<file path="config.mk">
export PLATFORM = ihp-sg13g2
export DESIGN_NAME = walk_request_server
export DESIGN_NICKNAME = d
export VERILOG_FILES = /design/src/rtl/walk_pkg.sv /design/src/rtl/tick_down_counter.sv /design/src/rtl/walk_request_server.sv
export SDC_FILE = /design/constraint.sdc
export NUM_CORES = 1
export LEC_CHECK = 0
export BUFFER_PORTS_ARGS = -buffer_cell sg13g2_buf_1
export CORE_AREA = 20 20 83 86
export DETAILED_ROUTE_END_ITERATION = 12
export DIE_AREA = 0 0 103 106
export MAX_ROUTING_LAYER = Metal4
export PLACE_DENSITY_LB_ADDON = 0.3
export SKIP_LAST_GASP = 1
export SLEW_MARGIN = 15
export SYNTH_ARGS = -nofsm -noshare
export SYNTH_HDL_FRONTEND = slang
export SYNTH_HIERARCHICAL = 1
export SYNTH_SLANG_ARGS = --single-unit
export TNS_END_PERCENT = 100
</file>
<file path="constraint.sdc">
create_clock -name clk -period 1.7 [get_ports clk]
set_input_delay 0.17 -clock clk [delete_from_list [all_inputs] [get_ports clk]]
set_output_delay 0.17 -clock clk [all_outputs]
set_load 0.01 [all_outputs]
</file>
<file path="src/rtl/walk_pkg.sv">
// Shared definitions for the walk-request path: server state encoding,
// lamp-pair constants and a small state classification helper.
package walk_pkg;

  typedef enum logic [2:0] {
    ST_IDLE  = 3'd0,
    ST_REQ   = 3'd1,
    ST_WALK  = 3'd2,
    ST_FLASH = 3'd3,
    ST_CLEAR = 3'd4,
    ST_GAP   = 3'd5
  } walk_state_e;

  typedef struct packed {
    logic walk;
    logic dont_walk;
  } lamp_t;

  localparam lamp_t LAMP_WALK      = '{walk: 1'b1, dont_walk: 1'b0};
  localparam lamp_t LAMP_DONT_WALK = '{walk: 1'b0, dont_walk: 1'b1};

  // States whose duration is measured in ticks by the down counter.
  function automatic logic is_timed(input walk_state_e s);
    return (s == ST_WALK) || (s == ST_FLASH) || (s == ST_GAP);
  endfunction

endpackage

</file>
<file path="src/rtl/tick_down_counter.sv">
// Loadable down counter advanced by a tick enable; saturates at zero.
module tick_down_counter #(
  parameter int CNT_W = 8
) (
  input  logic             clk,
  input  logic             rst_n,
  input  logic             load,
  input  logic [CNT_W-1:0] load_val,
  input  logic             tick,
  output logic             zero
);

  logic [CNT_W-1:0] cnt;

  // A load on the same edge as a tick wins, so the entry tick is never counted.
  always_ff @(posedge clk or negedge rst_n) begin
    if (!rst_n) begin
      cnt <= '0;
    end else if (load) begin
      cnt <= load_val;
    end else if (tick && (cnt != '0)) begin
      cnt <= cnt - 1'b1;
    end
  end

  assign zero = (cnt == '0);

endmodule

</file>
<file path="src/rtl/walk_request_server.sv">
// Serves latched pedestrian requests: negotiates an all-red window with the
// traffic FSM, runs WALK / flashing DON'T WALK, and clears the walk register.
module walk_request_server
  import walk_pkg::*;
#(
  parameter int WALK_TIME  = 4,
  parameter int FLASH_TIME = 3,
  parameter int GAP_TIME   = 2,
  parameter int CNT_W      = 8
) (
  input  logic clk,
  input  logic Reset_n,
  input  logic tick,
  input  logic WR_Status,
  input  logic Stop_Ack,
  output logic WR_Reset,
  output logic Stop_Req,
  output logic Walk_Lamp,
  output logic Dont_Walk_Lamp,
  output logic Busy
);

  localparam logic [CNT_W-1:0] WALK_LOAD  = CNT_W'(WALK_TIME - 1);
  localparam logic [CNT_W-1:0] FLASH_LOAD = CNT_W'(FLASH_TIME - 1);
  localparam logic [CNT_W-1:0] GAP_LOAD   = CNT_W'(GAP_TIME - 1);

  walk_state_e      state;
  logic             cnt_load;
  logic [CNT_W-1:0] cnt_val;
  logic             cnt_tick;
  logic             cnt_zero;

  // NOTE: every signal gets a default before the case so no latch is inferred.
  always_comb begin
    cnt_load = 1'b0;
    cnt_val  = '0;
    case (state)
      ST_REQ: begin
        if (WR_Status && Stop_Ack) begin
          cnt_load = 1'b1;
          cnt_val  = WALK_LOAD;
        end
      end
      ST_WALK: begin
        if (Stop_Ack && tick && cnt_zero) begin
          cnt_load = 1'b1;
          cnt_val  = FLASH_LOAD;
        end
      end
      ST_CLEAR: begin
        cnt_load = 1'b1;
        cnt_val  = GAP_LOAD;
      end
      default: ;
    endcase
  end

  assign cnt_tick = tick && is_timed(state);

  tick_down_counter #(
    .CNT_W(CNT_W)
  ) u_timer (
    .clk     (clk),
    .rst_n   (Reset_n),
    .load    (cnt_load),
    .load_val(cnt_val),
    .tick    (cnt_tick),
    .zero    (cnt_zero)
  );

  // NOTE: non-blocking assignments so every register samples pre-edge values.
  always_ff @(posedge clk or negedge Reset_n) begin
    if (!Reset_n) begin
      state                       <= ST_IDLE;
      WR_Reset                    <= 1'b0;
      Stop_Req                    <= 1'b0;
      {Walk_Lamp, Dont_Walk_Lamp} <= LAMP_DONT_WALK;
      Busy                        <= 1'b0;
    end else begin
      WR_Reset <= 1'b0;
      case (state)
        ST_IDLE: begin
          if (WR_Status) begin
            state    <= ST_REQ;
            Stop_Req <= 1'b1;
            Busy     <= 1'b1;
          end
        end
        ST_REQ: begin
          // An external clear of the walk register withdraws the request.
          if (!WR_Status) begin
            state    <= ST_IDLE;
            Stop_Req <= 1'b0;
            Busy     <= 1'b0;
          end else if (Stop_Ack) begin
            state                       <= ST_WALK;
            WR_Reset                    <= 1'b1;
            {Walk_Lamp, Dont_Walk_Lamp} <= LAMP_WALK;
          end
        end
        ST_WALK: begin
          if (!Stop_Ack) begin
            state                       <= ST_CLEAR;
            Stop_Req                    <= 1'b0;
            {Walk_Lamp, Dont_Walk_Lamp} <= LAMP_DONT_WALK;
          end else if (tick && cnt_zero) begin
            state                       <= ST_FLASH;
            {Walk_Lamp, Dont_Walk_Lamp} <= LAMP_DONT_WALK;
          end
        end
        ST_FLASH: begin
          if (!Stop_Ack) begin
            state                       <= ST_CLEAR;
            Stop_Req                    <= 1'b0;
            {Walk_Lamp, Dont_Walk_Lamp} <= LAMP_DONT_WALK;
          end else if (tick) begin
            if (cnt_zero) begin
              state          <= ST_CLEAR;
              Stop_Req       <= 1'b0;
              Dont_Walk_Lamp <= 1'b1;
            end else begin
              Dont_Walk_Lamp <= ~Dont_Walk_Lamp;
            end
          end
        end
        ST_CLEAR: begin
          state <= ST_GAP;
        end
        ST_GAP: begin
          if (tick && cnt_zero) begin
            state <= ST_IDLE;
            Busy  <= 1'b0;
          end
        end
        default: begin
          state                       <= ST_IDLE;
          Stop_Req                    <= 1'b0;
          {Walk_Lamp, Dont_Walk_Lamp} <= LAMP_DONT_WALK;
          Busy                        <= 1'b0;
        end
      endcase
    end
  end

endmodule

</file>
### Word level (Yosys, flattened, before mapping)

Cells that the tools add are included.

* flip-flop bits (word level): 16
* output and inout bits: 5

* add/subtract/negate cells: 1
* equality and inequality tests: 16
* mux-type cells: 42
* bitwise gates (word level): 4
* reductions and logical operators: 20

Operators with widths (number)
* two-way mux 3 bit: 9
* two-way mux 1 bit: 22
* case mux 3 bit (6 select lines): 1
* two-way mux 8 bit: 2
* != test 2 bit, second input constant: 6
* case mux 1 bit (4 select lines): 3
* AND reduction 6 bit: 2
* AND reduction 5 bit: 2
* != test 3 bit, second input constant: 3
* logical NOT 8 bit: 1
* nonzero test 8 bit: 1
* subtractor 8 x 1 -> 8 bit, second input constant: 1
* == test 3 x 2 -> 1 bit, second input constant: 2
* == test 3 bit, second input constant: 2
* logical AND 1 bit: 6
* case mux 2 bit (3 select lines): 1
* OR reduction 3 bit: 2
* case mux 1 bit (5 select lines): 1
* two-way mux 2 bit: 2
* inverter 1 bit: 4
* AND reduction 4 bit: 1
* == test 3 x 1 -> 1 bit, second input constant: 1
* logical NOT 3 bit: 1
* != test 3 x 2 -> 1 bit, second input constant: 1
* other kinds (5): 6

### Logic depth before layout (Yosys ltp)

Gate-level depths: netlist (run 1).

* depth in word-level cells: 7
* gate-level depth with buffers: 10
* gate-level depth less buffers: 10

### Hierarchy

Netlist (run 1), hierarchy kept.

Modules (own cells, without submodules)
* walk_request_server: times used 1, cells each 71, area each 1014.2 sq um, sequential area each 391.9 sq um
* tick_down_counter: times used 1, cells each 52, area each 845.4 sq um, sequential area each 391.9 sq um

### Worst setup path before layout (run 1)

OpenSTA, ideal clock, no wires.

* kind: flip-flop to flip-flop
* start point: register u_timer.cnt[6]
* end point: register u_timer.cnt[4]
* arrival time: 1358 ps
* data required time: 1578 ps
* path slack: 220 ps
* stages on the path, launching flop included: 10
* period minus slack after synthesis: 1480 ps
* cells stage by stage: dfrbpq_1 > nor4_1 > nand2_1 > inv_2 > nand2_1 > nor3_1 > nor2_1 > nand2_1 > buf_1 > mux2_1

* longest elaborated chain between the ends: 5

Ends and longest elaborated chain
* from (decl): RTL line tick_down_counter.sv:13 `logic [CNT_W-1:0] cnt;`
* from (signal assigned): RTL line tick_down_counter.sv:20 `cnt <= load_val;`
* from (signal assigned): RTL line tick_down_counter.sv:22 `cnt <= cnt - 1'b1;`
* logical NOT 8 bit (*): RTL line tick_down_counter.sv:26 `assign zero = (cnt == '0);`
* via cnt_zero: RTL line walk_request_server.sv:31 `logic cnt_zero;`
* logical AND 1 bit (*): RTL line walk_request_server.sv:45 `if (Stop_Ack && tick && cnt_zero) begin`
* two-way mux 1 bit (*): RTL line walk_request_server.sv:45
* case mux 1 bit (3 select lines) (*): RTL line walk_request_server.sv:37 `case (state)`
* via cnt_load: RTL line walk_request_server.sv:28 `logic cnt_load;`
* two-way mux 8 bit / nonzero test 2 bit (equally long branches)

The timed path passes the listed nets; every way through them passes the cells marked *.
A chain may end at the register's enable or synchronous reset.

### Final worst setup path (run 1)

* start point: register u_timer.cnt[6]
* end point: register u_timer.cnt[6]

Same word-level chain as after synthesis.

==> impl_metrics.py, run 1 <==
metrics = {
    "timing": {
        "fmax_mhz": 663,
        "drv_slew": 0,
        "drv_fanout": 0,
        "finalCritPeriodShare": 0.887,
        "rsz0062_at_grt": "no",
        "finClkSkew_ps": 7.35,
        "finalWorstSetupSlack_ps": 192,
        "tns_ps": 0,
        "slew_headroom": 0.907,
        "hold_viol": 0,
        "worstMarginPinSlew_ps": 232,
        "final-setup-viol-count": 0,
        "fin_crit_ps": 1510,
    },
    "clock_tree": {
        "cts_buffers": 5,
        "clk_latency_ps": 190,
        "clockBufferDepth": 2,
        "path_clk_slew_ps": 50,
        "htree_levels": 2,
        "cts_root_buffer": "buf_2",
        "ctsHoldBuffers": 0,
        "clock-sinks": 16,
        "cts_setup_buffers": 0,
        "cts_tree": "done",
        "cts_resized": 0,
    },
    "final_layout": {
        "fin_nets": 154,
        "area_growth_pct": 7.22,
        "seq_area_sq_um": 784,
        "most-common-layout-cells": "buf_1 (18), o21ai_1 (17), dfrbpq_1 (16)",
        "final_common_cell": "buf_1",
        "drive_gt1_frac": 0.0884,
        "antennaDiodeCount": 0,
        "post-route-util": 0.528,
        "fillCellCount": 213,
        "multi_input_area_sq_um": 945,
    },
    "placement": {
        "routabilityCongestion": 0.581,
        "dpl_worst_slack_ps": 239,
        "dp_hpwl_microns": 2300,
        "port_buffers": 9,
    },
    "detailed_routing": {
        "drc": 0,
        "routed_wl_microns": 2990,
        "ant_nets": 0,
        "wire_per_inst_microns": 20.3,
        "vias_per_cell": 6.16,
        "firstDrtPassIters": 4,
        "drtIter0Drc": 44,
        "vias": 906,
    },
    "status": {
        "status": "finished clean",
    },
    "setup_path": {
        "worst_path_max_delay_cell": "nor4_1",
        "cp_common_cell": "nand2_1",
        "arrival_ps": 1580,
        "worst_setup_path_end_kind": "register",
        "cp_slowest_stage_delay_ps": 220,
        "worst-path-buf-inv": 2,
        "path_class": "register to register",
        "startpoint_type": "register",
        "path_max_fanout": 7,
        "crit_chain": "nor4_1 -> nand2_1 -> inv_2 -> nand2_1 -> nor3_1 -> nor2_1 -> nand2_1 -> buf_1 -> mux2_1",
        "crit_required_ps": 1770,
        "cp_top_family": "simple AND/OR/NAND/NOR gates",
    },
    "run": {
        "cap_viol_max_count": 0,
    },
    "power": {
        "p_total_uw": 1470,
        "p_per_area_mw_per_mm2": 738,
        "leakage_uw": 0.120,
        "ir_worst_vdd_mv": 4.91,
    },
    "yosys": {
        "synth_cell_type_count": 30,
        "ys_ff_latch": 16,
        "syn_area_sq_mm": 0.00186,
        "ys_warn_count": 4,
        "syn_inst": 123,
        "avgSynthCellArea_sq_um": 15.1,
        "yosysSeqAreaShare": 0.422,
    },
    "grt": {
        "overflow": 0,
        "grt_pass1_wl_microns": 5270,
        "grt_pass1_vias": 928,
        "grt_usage": 0.0620,
        "grt_antenna_before_repair": 0,
        "grt_max_degree": 9,
    },
    "floorplanning": {
        "die_h_microns": 106,
        "die_area_sq_mm": 0.0109,
        "core_sq_mm": 0.00377,
        "nWellTaps": 0,
        "start_util": 0.493,
        "fp.dieW_microns": 103,
        "rows": 16,
        "io_pins": 10,
    },
    "hold_path": {
        "min_path_type": "input port to async pin",
    },
}
[cells in the mapped netlist]
master / n / area (sq um)
a21o_1: 2 / 25.4
a21oi_1: 8 / 72.6
a21oi_2: 1 / 14.5
a221oi_1: 1 / 14.5
a22oi_1: 5 / 54.2
and4_1: 1 / 14.5
buf_1: 1 / 7.26
buf_8: 3 / 70.8
dfrbpq_1: 16 / 784
inv_1: 7 / 38.1
inv_2: 1 / 7.26
mux2_1: 4 / 72.6
nand2_1: 8 / 58.1
nand2_2: 1 / 10.9
nand2b_1: 9 / 81.6
nand2b_2: 1 / 14.5
nand3_1: 2 / 18.1
nand3b_1: 4 / 50.8
nor2_1: 7 / 50.8
nor2_2: 1 / 10.9
nor2b_1: 11 / 99.8
nor2b_2: 1 / 12.7
nor3_1: 3 / 27.2
nor4_1: 2 / 21.8
nor4_2: 1 / 21.8
o21ai_1: 17 / 154
or2_1: 2 / 18.1
or2_2: 1 / 10.9
or4_1: 1 / 14.5
tielo: 1 / 7.26
[report_power, final]
group          total, uW  internal (uW)  switching, uW
registers            841            745           95.5
logic                493            240            253
clock network        137           58.0           78.7
[path summary, 6_finish.rpt]
check	from	endpoint	slack [ps]	depth (start not counted)
worst max-delay path	u_timer/cnt[6]	u_timer/cnt[6]	190	9
worst min-delay path	Reset_n	u_timer/cnt[7]	180	1
worst max register to register	u_timer/cnt[6]	u_timer/cnt[6]	190	9
worst min register to register	Dont_Walk_Lamp	Dont_Walk_Lamp	300	2
max in group asynchronous	Reset_n	state[2]	1220	2
min in group clk	WR_Status	WR_Reset	240	3
[metrics by stage]
step	hold slack, ps	cell area (sq um)	std cells
2_1_floorplan	267	1900	128
6_report	178	1990	147
4_1_cts	173	1990	147
3_3_place_gp	298	1950	142
5_1_grt	169	1990	147
3_5_place_dp	295	1950	142
[cell families after synthesis]
group           Yosys count  share of synthesized area
compound gates           34                      0.180
buf+inv                  12                     0.0663
flops                    16                      0.422
mux                       4                     0.0390
other cells               1                    0.00390
simple gates             56                      0.289
[layer usage]
| metal | GRT usage | vias up | routed length (microns) |
|---|---|---|---|
| Metal1 | - | 482 | - |
| Metal2 | 0.111 | 403 | 1500 |
| Metal3 | 0.0704 | 21 | 1370 |
| Metal4 | 0.00138 | 0 | 117 |
| Metal5 | - | - | 0 |
[registers in the layout, summed over array words and instances, names as in the netlist]
signal,cells
u_timer/cnt,8
state,3
Busy,1
Dont_Walk_Lamp,1
Stop_Req,1
WR_Reset,1
Walk_Lamp,1
[final cells by class]
class                      instances  area share
inverter                           8      0.0227
clock buffer                       5      0.0227
sequential                        16       0.393
multi-input combinational         94       0.474
tie                                6      0.0218
timing repair buffer              18      0.0655
No activity file was read; power rests on OpenSTA's default activity.
==> inputs of run 2 (changes only) <==
--- a/config.mk
+++ b/config.mk
@@ -5,10 +5,11 @@
 export SDC_FILE = /design/constraint.sdc
 export NUM_CORES = 1
 export LEC_CHECK = 0
+export ABC_AREA = 1
 export BUFFER_PORTS_ARGS = -buffer_cell sg13g2_buf_1
-export CORE_AREA = 20 20 83 86
+export CORE_MARGIN = 20
+export CORE_UTILIZATION = 50
 export DETAILED_ROUTE_END_ITERATION = 12
-export DIE_AREA = 0 0 103 106
 export MAX_ROUTING_LAYER = Metal4
 export PLACE_DENSITY_LB_ADDON = 0.3
 export SKIP_LAST_GASP = 1
==> run 2 against run 1 <==
Die area decreased by 4.2%. Register-to-register slack got worse by 30 ps. Highest routed layer unchanged. Non-clock buffer count fell by 1. Via count grew 11%. Critical endpoint is now u_timer/cnt[5]. Sequential share of layout area is 2.5 points lower. Clock skew about the same. Combinational power grew 35%. Count of clock-buffer cells in the layout unchanged. Largest power group unchanged. Total power grew 12%. Clock power barely moved. Area after synthesis increased by 4.2%.
==> impl_metrics.py, run 2 <==
metrics = {
    "final_layout": {
        "fin_nets": 189,
        "largest_reg_flops": 8,
        "final_common_cell": "nand2_1",
        "most-common-layout-cells": "nand2_1 (42), inv_1 (19), nand3_1 (19)",
        "fillCellCount": 205,
        "largest_registers": "u_timer/cnt (8), state (3)",
        "post-route-util": 0.607,
        "area_growth_pct": 9.93,
        "drive_gt1_frac": 0.110,
        "largest-register": "u_timer/cnt",
        "antennaDiodeCount": 0,
        "layout.cells.non_filler": 182,
    },
    "timing": {
        "fmax_mhz": 649,
        "hold_viol": 0,
        "tns_ps": 0,
        "final-setup-viol-count": 0,
        "drv_slew": 0,
        "fin_crit_ps": 1540,
        "finalCritPeriodShare": 0.907,
        "slew_headroom": 0.911,
        "whs_ps": 244,
        "drv_fanout": 0,
        "worstMarginPinSlew_ps": 223,
        "rsz0062_at_grt": "no",
        "finClkSkew_ps": 7.51,
    },
    "clock_tree": {
        "clockBufferDepth": 2,
        "clock-sinks": 16,
        "htree_levels": 2,
        "clk_latency_ps": 190,
        "cts_buffers": 5,
        "cts_root_buffer": "buf_2",
        "cts_tree": "done",
        "path_clk_slew_ps": 50,
    },
    "power": {
        "ir_worst_vdd_mv": 10.4,
        "p_int_uw": 1060,
        "pwr-share-comb": 0.405,
        "power.switching_uw": 583,
        "p_per_area_mw_per_mm2": 772,
        "switching_share": 0.354,
        "clkPwrFrac": 0.085,
        "leakage_uw": 0.0929,
        "seq_power_share": 0.510,
    },
    "run": {
        "cap_viol_max_count": 0,
    },
    "floorplanning": {
        "start_util": 0.552,
        "fp.dieW_microns": 102,
        "nWellTaps": 0,
        "io_pins": 10,
        "die_h_microns": 102,
        "core_sq_mm": 0.00351,
        "die_area_sq_mm": 0.0105,
        "rows": 15,
    },
    "placement": {
        "routabilityCongestion": 0.600,
        "port_buffers": 9,
        "dp.cells": 176,
        "dp_hpwl_microns": 2690,
    },
    "setup_path": {
        "crit_required_ps": 1770,
        "path_max_fanout": 8,
        "cp_slowest_stage_delay_ps": 220,
        "critPathLaunch": "u_timer/cnt[0]",
        "worstReg2RegStart": "u_timer/cnt[0]",
        "cp_common_cell": "nand2_1",
        "crit_chain": "nor2_2 -> nand3_1 -> nor2_2 -> nand4_1 -> inv_1 -> nand2_1 -> nor2_1 -> nor2_1 -> nand2_1 -> inv_2 -> buf_1 -> nand3_1 -> nand2_1",
        "worst_path_max_delay_cell": "dfrbpq_1",
        "worst_setup_path_end_kind": "register",
        "path_class": "register to register",
        "startpoint_type": "register",
        "arrival_ps": 1610,
    },
    "yosys": {
        "yosysMostFrequentCell": "nand2_1",
        "syn_inst": 157,
        "synth_top_cell_area_share": 0.404,
        "netlist_top_cells_area": "dfrbpq_1 (40%), nand2_1 (16%), nand3_1 (8.9%), inv_1 (5.6%), nor2_1 (5.6%)",
        "avgSynthCellArea_sq_um": 12.3,
        "synth_cell_type_count": 21,
        "synth-main-ff-cell": "dfrbpq_1",
        "ys_warn_count": 4,
        "ys_ff_latch": 16,
        "syn_area_sq_mm": 0.00194,
        "yosysSeqAreaShare": 0.404,
        "synth_top_cell_by_area": "dfrbpq_1",
        "synth_common_cells": "nand2_1 (42), inv_1 (20), nand3_1 (19), dfrbpq_1 (16), nor2_1 (15)",
    },
    "hold_path": {
        "min_path_type": "input port to register",
        "min-delay-start": "WR_Status",
    },
    "grt": {
        "overflow": 0,
        "grt_max_degree": 9,
        "grt_usage": 0.0697,
        "grt_antenna_before_repair": 0,
        "grt_pass1_vias": 1042,
        "grt_pass1_wl_microns": 5860,
    },
    "detailed_routing": {
        "firstDrtPassIters": 4,
        "routed_wl_microns": 3320,
        "wire_per_inst_microns": 18.3,
        "vias": 1004,
        "drtIter0Drc": 50,
        "ant_nets": 0,
        "drc": 0,
        "vias_per_cell": 5.52,
    },
    "status": {
        "status": "finished clean",
    },
}
run 2: critical path, delay by kind of cell, from the launching register on:
| family | cells | cell delay (ps) |
|---|---|---|
| DFF | 1 | 220 |
| and+or+nand+nor | 10 | 900 |
| buffers and inverters | 3 | 300 |
run 2: stage by stage:
step / instance area (sq um) / total power, uW / setup slack (ps)
4_1_cts: 2120 / 1640 / 62.7
2_1_floorplan: 1970 / 1320 / 252
3_3_place_gp: 2080 / 1470 / 154
3_5_place_dp: 2080 / 1500 / 76.5
5_1_grt: 2130 / 1770 / 7.13
6_report: 2130 / 1650 / 159
run 2: final cells by class:
type	instances	area [sq um]	area share
Multi-Input combinational cell	115	998	0.468
Sequential cell	16	784	0.368
Inverter	23	136	0.0639
Timing Repair Buffer	17	123	0.0579
Clock buffer	5	45.4	0.0213
Tie cell	6	43.5	0.0204
run 2: cell families (layout without fill, tap and decap cells):
family,Yosys count,in the layout,synth area share
xor gates and xnor gates,4,4,0.0300
and+or+nand+nor,97,97,0.418
DFF,16,16,0.404
AOI/OAI and AO/OA,14,14,0.0674
other,1,6,0.00375
buffers and inverters,25,45,0.0768
run 2: final timing paths:
path | end | slack (ps) | cells past startpoint
max in group asynchronous | Walk_Lamp | 1120 | 2
setup reg to reg | u_timer/cnt[5] | 160 | 13
hold reg to reg | Busy | 300 | 2
setup / recovery | u_timer/cnt[5] | 160 | 13
min in group asynchronous | u_timer/cnt[0] | 300 | 1
hold / removal | Stop_Req | 240 | 3
run 2: power by group through the flow:
stage | registers (uW) | logic [uW] | clock network (uW)
final | 839 | 667 | 139
after global placement | 844 | 630 | 0
after CTS | 839 | 660 | 145
after floorplan | 828 | 496 | 0
after detailed placement | 847 | 657 | 0
after global routing | 858 | 756 | 160
run 2: metal layers:
metal	global-route usage	share of wire	vias to the layer above	routed length (microns)
Metal1	-	-	555	-
Metal2	0.125	0.54	439	1780
Metal3	0.0807	0.45	10	1500
Metal4	0	0.012	0	41
Metal5	-	0	-	0
run 2: what timing repair did:
action | CTS | global route
hold buffers | 0 | 0
setup buffers | 0 | 1
endpoints found under the setup margin | 0 | 8
gates resized for setup | 0 | 1
